## config.mk

```make
export PLATFORM = asap7
export DESIGN_NAME = binary_to_bcd_seq
export DESIGN_NICKNAME = d
export VERILOG_FILES = /design/src/rtl/binary_to_bcd_seq.sv
export SDC_FILE = /design/constraint.sdc
export NUM_CORES = 1
export LEC_CHECK = 0
export ABC_AREA = 0
export BUFFER_PORTS_ARGS = -buffer_cell BUFx4_ASAP7_75t_R
export CAP_MARGIN = 20
export CORE_ASPECT_RATIO = 0.75
export CORE_MARGIN = 1.5
export CORE_UTILIZATION = 55
export CORNER = TC
export CTS_CLUSTER_SIZE = 25
export DETAILED_ROUTE_END_ITERATION = 10
export GPL_ROUTABILITY_DRIVEN = 0
export PLACE_DENSITY = 0.77
export SYNTH_ARGS = -nofsm -noshare
export SYNTH_HDL_FRONTEND = slang
export SYNTH_SLANG_ARGS = --single-unit
```

## constraint.sdc

```tcl
# times in ps, capacitances in fF
create_clock -name Clk -period 1260 [get_ports Clk]
set_input_delay 63 -clock Clk [delete_from_list [all_inputs] [get_ports Clk]]
set_output_delay 63 -clock Clk [all_outputs]
set_load 2 [all_outputs]
```

## src/rtl/binary_to_bcd_seq.sv

```systemverilog
`default_nettype none
// ============================================================================
// Module      : binary_to_bcd_seq
// Description : Sequential double-dabble binary-to-BCD converter, one bit per
//               clock, with start/ready/done handshake and overflow flag.
// Revision    : 1.0 - initial release
// ============================================================================
module binary_to_bcd_seq #(
  parameter int WIDTH  = 35,
  parameter int DIGITS = 11
) (
  input  logic                Clk,
  input  logic                Rst,
  input  logic                start,
  input  logic [WIDTH-1:0]    data,
  output logic                ready,
  output logic                done,
  output logic [4*DIGITS-1:0] bcd,
  output logic                overflow
);

  localparam int CNT_W = $clog2(WIDTH + 1);
  localparam int BCD_W = 4 * DIGITS;

  typedef enum logic [1:0] {
    IDLE  = 2'd0,
    SHIFT = 2'd1,
    DONE  = 2'd2
  } state_t;

  state_t            state;
  state_t            state_next;

  logic [WIDTH-1:0]  shreg;
  logic [WIDTH-1:0]  shreg_shifted;
  logic [BCD_W-1:0]  acc;
  logic [BCD_W-1:0]  acc_adj;
  logic [BCD_W-1:0]  acc_shifted;
  logic [CNT_W-1:0]  cnt;
  logic              sticky;
  logic              spill;
  logic              last_bit;

  // Add-3 correction per digit; no carry crosses a digit boundary.
  genvar k;
  generate
    for (k = 0; k < DIGITS; k++) begin : g_digit
      assign acc_adj[4*k +: 4] = (acc[4*k +: 4] >= 4'd5) ? (acc[4*k +: 4] + 4'd3)
                                                        : acc[4*k +: 4];
    end
  endgenerate

  // The bit leaving the top digit means the value exceeds DIGITS digits.
  assign {spill, acc_shifted, shreg_shifted} = {acc_adj, shreg, 1'b0};
  assign last_bit = (cnt == CNT_W'(1));

  always_ff @(posedge Clk or posedge Rst) begin
    if (Rst) begin
      state <= IDLE;
    end else begin
      state <= state_next;
    end
  end

  always_comb begin
    state_next = state;
    case (state)
      IDLE:    if (start) state_next = SHIFT;
      SHIFT:   if (last_bit) state_next = DONE;
      DONE:    state_next = IDLE;
      default: state_next = IDLE;
    endcase
  end

  // Handshake outputs are flopped from the next state so they align with it.
  always_ff @(posedge Clk or posedge Rst) begin
    if (Rst) begin
      ready <= 1'b1;
      done  <= 1'b0;
    end else begin
      ready <= (state_next == IDLE);
      done  <= (state_next == DONE);
    end
  end

  always_ff @(posedge Clk or posedge Rst) begin
    if (Rst) begin
      shreg    <= '0;
      acc      <= '0;
      cnt      <= '0;
      sticky   <= 1'b0;
      bcd      <= '0;
      overflow <= 1'b0;
    end else begin
      case (state)
        IDLE: begin
          if (start) begin
            shreg  <= data;
            acc    <= '0;
            sticky <= 1'b0;
            cnt    <= CNT_W'(WIDTH);
          end
        end
        SHIFT: begin
          shreg  <= shreg_shifted;
          acc    <= acc_shifted;
          sticky <= sticky | spill;
          cnt    <= cnt - CNT_W'(1);
          // Result is published on the edge entering DONE so it is valid with done.
          if (last_bit) begin
            bcd      <= acc_shifted;
            overflow <= sticky | spill;
          end
        end
        default: ;
      endcase
    end
  end

endmodule
`default_nettype wire

```

==> impl_metrics.csv, run 1 <==
group,metric,value,unit
global_routing,grt_usage,8.210,%
run_status,status,"finished, final reports clean",
sta,tightest_slew,268.3,ps
layout,layout-drive-gt1-share,24.80,%
sta,fin_setup_tns,0,ps
yosys,yosysUniqueCellTypes,30,
power,p_seq_share,37.0,%
worst_setup_path,arrival,639,ps
yosys,synth_most_common_cell,"DFFASRHQNx1",
yosys,synth-seq-area-share,50.34,%
power,internal-power,0.4501,mW
yosys,synthArstFlopShare,100.0,%
yosys,synth_area_leaders,"DFFASRHQNx1 50%, AO21x1 6.0%, AOI22x1 5.2%",
drt,initialDrtViolationCount,173,
placement,numPortBuffers,84,
worst_setup_path,cp.required,1335,ps
sta,final.min_clock_period,563.5,ps
clock_network,postCtsSetupBuffers,0,
global_routing,grt_overflow,0,
clock_network,clockBufferDepth,2,
sta,finalSetupViolCount,0,
worst_setup_path,endpoint_kind,"register",
sta,hold_viol,0,
worst_hold_path,hold_start,"data[0]",
power,p_leak,79.06,nW
worst_setup_path,rr_worst_depth,5,
clock_network,cts.sinks,134,
floorplanning,die_area,274.6,um2
drt,firstDrtPassIters,4,
drt,vias_per_cell,7.022,
floorplanning,core,181.2,um2
worst_hold_path,hp-class,"in -> reg",
layout,fin_nets,894,
floorplanning,die_h,14.73,um
floorplanning,start_util,55.69,%
global_routing,grt_max_degree,77,
layout,antenna_cells,0,
sta,clock_skew,5.886,ps
worst_setup_path,critPathKind,"reg -> reg",
clock_network,ctsResizeCount,0,
worst_hold_path,min_path_cells,2,
power,powerDensity,5999,nW/um2
worst_setup_path,path_max_fanout,58,
power,combPwrFrac,45.0,%
yosys,ys.flop_type,"DFFASRHQNx1",
job,maxCapViolations,0,
clock_network,cts_hold_buf,0,
clock_network,cts.reportedPaths.clkPinSlew,15,ps
yosys,ys_seq_elements,134,
sta,rsz0062_at_grt,"no",
sta,post-route-period-util,44.72,%
yosys,avgSynthCellArea,0.1522,um2
worst_setup_path,startpoint_type,"register",
sta,slew_headroom,16.17,%
floorplanning,die_w,18.64,um
clock_network,cts-root-buf,"BUFx4",
drt,vias,6692,
sta,fmax,1775,MHz
worst_setup_path,crit_path_start,"state[0]",
worst_setup_path,r2r_slack,697,ps
power,vdd_drop_max,2484,uV
layout,syn2layout_area_growth,18.15,%
clock_network,h-tree-depth,4,
power,swShare,37.07,%
yosys,ys_top_cells_by_count,"134 x DFFASRHQNx1, 79 x INVx1, 69 x AO21x1",
drt,detail-route-antenna-nets,0,
drt,wl_per_cell,1.916,um
yosys,synth_top_area_share,50.34,%
clock_network,cts_tree,"built",
layout,fill_cells,866,
sta,report.final.slew_viol_count,0,
worst_setup_path,timing.rr.start,"state[0]",
yosys,synth_warnings,1,
power,p_sw,0.2651,mW
power,power,0.7152,mW
floorplanning,row_count,43,
yosys,synthesis.area,100.9,um2
worst_setup_path,reg2reg_to,"acc[43]",
placement,dp_hpwl,1.243,mm
clock_network,clk-insertion-delay-late,84,ps
drt,routed_wl,1.826,mm
yosys,synthCells,663,
worst_hold_path,hold_path_end,"shreg[0]",
clock_network,cts_buffers,17,
global_routing,grt_pass1_wl,2.967,mm
yosys,yosysTopAreaCell,"DFFASRHQNx1",
floorplanning,io_pins,85,
drt,drcViolationCount,0,
power,clkPwrFrac,18.0,%
global_routing,grt_pass1_vias,6090,
worst max-delay path, cell delays in order (launching register included):
cell and delay (ps):
DFFASRHQNx1 91, INVx2 100, OA21x2 127, INVx2 71, BUFx3 87, AO32x1 58
power by group through the flow:
| stage | clock, mW | sequential (mW) | combinational (mW) |
|---|---|---|---|
| 3_5_place_dp | 0 | 0.267 | 0.322 |
| 2_1_floorplan | 0 | 0.251 | 0.281 |
| 6_report | 0.129 | 0.265 | 0.322 |
| 4_1_cts | 0.130 | 0.265 | 0.323 |
| 5_1_grt | 0.134 | 0.269 | 0.337 |
| 3_3_place_gp | 0 | 0.265 | 0.316 |
worst max-delay path by stage:
stage | cells past startpoint | endpoint
detailed placement | 5 | acc[43]
global placement | 5 | acc[43]
global route | 5 | shreg[27]
finish | 5 | acc[43]
floorplan | 1 | ready
CTS | 5 | acc[43]
sequential cells by signal, summed over array words and instances, names as in the netlist:
signal    count
bcd          44
acc          44
done          1
state         1
shreg        35
ready         1
sticky        1
cnt           6
overflow      1
metrics by stage:
step | std cells | worst slack (ps) | utilization, % | instance area (um2) | hold slack [ps]
final | 953 | 696.5 | 65.80 | 119.2 | 9.362
after global routing | 953 | 678.7 | 65.80 | 119.2 | 5.021
after CTS | 953 | 700.1 | 65.80 | 119.2 | 7.709
after detailed placement | 923 | 704.1 | 62.93 | 114.0 | 56.90
after global placement | 923 | 708.4 | 62.93 | 114.0 | 56.83
after floorplan | 796 | 687.1 | - | 106.7 | 55.11
kinds of logic after synthesis:
logic type	count (synthesis)	synth area share, %
AOI/OAI and AO/OA	231	25.98
xor gates and xnor gates	11	1.748
buffers and inverters	130	7.889
DFF	134	50.34
other	1	0.04335
and+or+nand+nor	156	14.00
cells in the final DEF, fill, tap and decap left out, drive strengths merged:
master	count
DFFASRHQN	134
TIEHI	134
BUF	115
INV	86
AO21	73
NAND2	50
NOR2	48
OA21	37
AOI22	36
OAI22	28
AND2	26
AOI21	20
AO32	20
OAI21	15
XNOR2	11
OR2	11
AND3	7
NAND3	5
AND4	4
OR3	3
OR5	1
AND5	1
OA211	1
AO22	1
area by class of cell:
class                   count  area (um2)  area share, %
clock buffers              25       4.811          4.036
clock inverters             5      0.3937         0.3302
inverters                  81       3.645          3.057
multi-input cells         398       42.11          35.32
flip-flops and latches    134       50.80          42.61
well taps                  86       2.508          2.103
tie cells                 134       5.861          4.916
repair buffers             90       9.098          7.631
metal layers:
layer  wire length, um  GRT usage, %
M7                   0             0
M6                   0             0
M5                  65         2.245
M4                 180         2.720
M3                 906         16.12
M2                 674         19.21
Note: power is estimated with default switching activity, not from simulation.
==> inputs of run 2 (changes only) <==
- CORE_UTILIZATION: 55 -> 54
- PLACE_DENSITY: 0.77 -> 0.79
- clock period: 1260 -> 500 ps (I/O delays scaled with it)
==> run 2 against run 1 <==
  * Sequential share of layout area is 1.3 points lower
  * Core utilization rose by 1.3 points
  * Combinational power rose to 2.5 times the previous value
==> impl_metrics.csv, run 2 (synthesis gave the netlist of run 1 again) <==
group,metric,value,unit
run_status,status,"finished, final reports clean",
clock_network,clockBufferDepth,2,
worst_setup_path,critPathKind,"reg -> reg",
worst_setup_path,arrival,462,ps
clock_network,h-tree-depth,4,
sta,fmax,2497,MHz
clock_network,cts_buffers,17,
layout,fin_nets,943,
sta,hold_viol,0,
drt,drcViolationCount,0,
layout,syn2layout_area_growth,21.79,%
floorplanning,core,183.1,um2
drt,vias_per_cell,7.002,
sta,final.min_clock_period,400.4,ps
clock_network,cts.sinks,134,
worst_hold_path,hp-class,"in -> async",
drt,initialDrtViolationCount,203,
global_routing,grt_pass1_wl,3.174,mm
layout,fill_cells,921,
layout,final_cell_mix,"134 x DFFASRHQNx1, 134 x TIEHIx1, 85 x BUFx4",
global_routing,grt_pass1_vias,6461,
layout,seq_area,50.80,um2
sta,report.final.slew_viol_count,0,
worst_setup_path,timing.rr.start,"state[0]",
sta,layout_setup_ws,99.58,ps
worst_setup_path,startpoint_type,"register",
placement,numPortBuffers,84,
floorplanning,io_pins,85,
power,p_leak,83.00,nW
power,vdd_drop_max,6448,uV
drt,firstDrtPassIters,3,
global_routing,grt_max_degree,73,
floorplanning,die_area,278.7,um2
global_routing,grt_overflow,0,
clock_network,cts-root-buf,"BUFx4",
layout,multi_input_area,42.11,um2
sta,rsz0062_at_grt,"no",
drt,wl_per_cell,1.922,um
worst_setup_path,crit_path_start,"state[0]",
drt,detail-route-antenna-nets,0,
floorplanning,die_h,14.84,um
floorplanning,start_util,55.12,%
power,powerDensity,14700,nW/um2
sta,slew_headroom,26.98,%
drt,vias,7023,
clock_network,cts_tree,"built",
worst_setup_path,endpoint_kind,"register",
sta,finalSetupViolCount,0,
placement,post-place-ws,107.3,ps
layout,layout-drive-gt1-share,28.90,%
job,maxCapViolations,0,
layout,reg_top3,"acc: 44 flops, bcd: 44 flops, shreg: 35 flops",
global_routing,grt_usage,8.492,%
worst_setup_path,path_max_fanout,24,
clock_network,cts.reportedPaths.clkPinSlew,14,ps
placement,dp_hpwl,1.285,mm
floorplanning,die_w,18.78,um
worst_setup_path,cp.required,562,ps
sta,clock_skew,4.750,ps
sta,fin_setup_tns,0,ps
floorplanning,row_count,43,
clock_network,clk-insertion-delay-late,83,ps
sta,post-route-period-util,80.08,%
drt,routed_wl,1.928,mm
sta,tightest_slew,233.7,ps
layout,antenna_cells,0,
run 2: stage by stage:
step	utilization, %	hold slack, ps	power, mW	cells	area, um2
after floorplan	-	31.74	1.339	796	106.7
after detailed placement	62.52	57.12	1.486	926	114.5
after CTS	66.97	0.9821	1.808	999	122.6
final	67.13	2.655	1.807	1003	122.9
after global placement	62.52	56.59	1.468	926	114.5
after global routing	67.13	0.1183	1.872	1003	122.9
run 2: layout make-up:
class,count,share of cell area (%)
Sequential cell,134,41.33
Multi-Input combinational cell,398,34.26
Clock inverter,1,0.05932
Clock buffer,30,4.081
Timing Repair Buffer,139,10.49
Tie cell,134,4.769
Inverter,81,2.966
Tap cell,86,2.041
run 2: worst paths after layout:
kind                       cells after the start  slack, ps   endpoint
max                                            4        100     bcd[4]
min                                            4          3  shreg[26]
max reg2reg                                    4        100     bcd[4]
min reg2reg                                    1         57  shreg[10]
max in group asynchronous                      5        326    bcd[17]
min in group Clk                               5          3   shreg[6]
run 2: power breakdown:
| part | internal [mW] | switching, mW |
|---|---|---|
| sequential | 0.512 | 0.158 |
| combinational | 0.427 | 0.394 |
| clock | 0.198 | 0.117 |
| total | 1.14 | 0.670 |
run 2: critical path, cell delays in order, from the launching register on:
cell and delay, ps:
DFFASRHQNx1 91, OR2x2 38, OR5x1 102, INVx2 97, AO21x2 38
run 2: layer usage:
metal	global-route usage, %	routed length, um	up-vias
M1	-	-	2584
M2	20.56	698	3876
M3	16.36	956	497
M4	2.612	215	66
M5	2.236	58	0
M6	0	0	0
M7	0	0	-
run 2: timing repair:
action	in CTS	in global routing
hold endpoints to repair	106	4
resized for setup	0	0
hold buffers	42	4
setup buffers	0	0
==> inputs of run 3 (changes only) <==
- clock period: 500 -> 340 ps (I/O delays scaled with it)
==> run 3 against run 2 <==
  * Sequential power rose by 47%
  * Fmax up 28%
  * Via count increased by 2.3%
  * First-iteration DRC count fell by 3.9%
  * Core utilization increased by 1.7 points
  * Register-to-register slack got worse by 72 ps
  * Sequential share of layout area is 1.0 points lower
  * Count of clock-buffer cells in the layout shrank 1
  * Highest routed layer unchanged
==> impl_metrics.csv, run 3 (synthesis gave the netlist of run 1 again) <==
group,metric,value,unit
run_status,status,"finished, final reports clean",
sta,fin_setup_tns,0,ps
drt,wl_per_cell,1.911,um
floorplanning,core,183.1,um2
sta,finalSetupViolCount,0,
power,powerDensity,21370,nW/um2
drt,firstDrtPassIters,4,
power,swShare,36.64,%
power,combPwrFrac,45.5,%
sta,hold_viol,0,
global_routing,gr-usage-m4,2.584,%
clock_network,cts.reportedPaths.clkPinSlew,14,ps
clock_network,h-tree-depth,4,
sta,post-route-period-util,91.95,%
clock_network,cts_tree,"built",
global_routing,grt_pass1_vias,6667,
global_routing,grt_use_m2,19.55,%
clock_network,cts_buffers,17,
layout,reg_top3,"acc: 44 flops, bcd: 44 flops, shreg: 35 flops",
floorplanning,die_w,18.78,um
power,p_leak,87.37,nW
drt,detail-route-antenna-nets,0,
placement,dp_cells,933,
worst_setup_path,arrival,388,ps
power,vdd_drop_max,9269,uV
power,p_sw,0.9874,mW
placement,place_area,115.3,um2
drt,vias,7184,
worst_setup_path,startpoint_type,"register",
sta,rsz0062_at_grt,"no",
floorplanning,start_util,55.12,%
worst_setup_path,rr_worst_depth,5,
floorplanning,die_h,14.84,um
placement,dp_hpwl,1.332,mm
power,clkPwrFrac,18.0,%
placement,numPortBuffers,84,
clock_network,clockBufferDepth,2,
floorplanning,io_pins,85,
sta,final.min_clock_period,312.6,ps
drt,vias_per_cell,6.928,
global_routing,busiest_layer,"M2",
layout,layout-drive-gt1-share,31.44,%
sta,clock_skew,5.373,ps
layout,fin_nets,979,
worst_hold_path,hp-class,"in -> async",
layout,antenna_cells,0,
layout,fin_util,68.87,%
drt,drcViolationCount,0,
worst_setup_path,endpoint_kind,"register",
floorplanning,row_count,43,
sta,fmax,3199,MHz
sta,tightest_slew,147.2,ps
global_routing,grt_overflow,0,
clock_network,cts-root-buf,"BUFx4",
worst_setup_path,path_max_fanout,34,
layout,final_cell_mix,"134 x DFFASRHQNx1, 134 x TIEHIx1, 85 x BUFx4",
worst_setup_path,cp.required,415,ps
sta,report.final.slew_viol_count,0,
power,internal-power,1.707,mW
clock_network,cts.sinks,134,
power,p_seq_share,36.5,%
clock_network,clk-insertion-delay-late,84,ps
layout,design_area,126.1,um2
layout,final_cells,1037,
global_routing,grt_pass1_wl,3.251,mm
drt,initialDrtViolationCount,195,
drt,routed_wl,1.982,mm
job,maxCapViolations,0,
worst_setup_path,critPathKind,"reg -> reg",
floorplanning,die_area,278.7,um2
global_routing,grt_max_degree,63,
sta,slew_headroom,54.01,%
global_routing,grt_usage,8.758,%
layout,syn2layout_area_growth,24.94,%
global_routing,grtUsagem3,17.77,%
-- run 3: layer usage --
metal	vias to the layer above	part of all wire [%]	routed length (um)
M7	-	0	0
M4	79	9.2	183
M3	467	52	1037
M1	2654	-	-
M2	3984	35	687
M5	0	3.7	73
M6	0	0	0
-- run 3: worst max-delay path, stage by stage (launching register included) --
cell	delay, ps
DFFASRHQNx1	76
OR2x2	31
OR5x1	57
BUFx3	47
AND2x2	43
AO21x2	25
-- run 3: power by group through the flow --
stage          Combinational [mW]  Sequential, mW  Clock, mW
2_1_floorplan                1.04           0.928          0
3_3_place_gp                 1.19           0.981          0
3_5_place_dp                 1.21           0.989          0
4_1_cts                      1.23           0.981      0.489
5_1_grt                      1.29           0.998      0.504
6_report                     1.23           0.983      0.485
-- run 3: layout make-up --
cell class / instances / area, um2
clock buffer: 29 / 5.307
fill: 886 / 56.99
inverter: 81 / 3.645
multi-input combinational: 398 / 42.11
sequential: 134 / 50.80
tap: 86 / 2.508
tie: 134 / 5.861
timing repair buffer: 175 / 15.85
-- run 3: worst paths after layout --
kind                       startpoint   endpoint  slack (ps)
min in group Clk                start     sticky           4
max in group asynchronous         Rst   state[0]         220
setup reg to reg               cnt[0]    bcd[16]          27
setup / recovery               cnt[0]    bcd[16]          27
hold reg to reg             shreg[15]  shreg[15]          56
hold / removal                    Rst  shreg[23]           3
-- run 3: what timing repair did --
item                                    CTS  global route
resized for setup                         0             0
hold buffers                             75             0
endpoints found under the hold margin    90             0
endpoints found under the setup margin    0             0
setup buffers                             0             0
-- run 3: stage by stage --
step	worst slack [ps]	power (mW)	hold slack, ps
6_report	27.37	2.695	2.598
2_1_floorplan	67.07	1.969	23.74
5_1_grt	23.17	2.789	2.009
3_3_place_gp	46.72	2.170	49.19
3_5_place_dp	37.58	2.197	50.39
4_1_cts	39.38	2.698	3.194
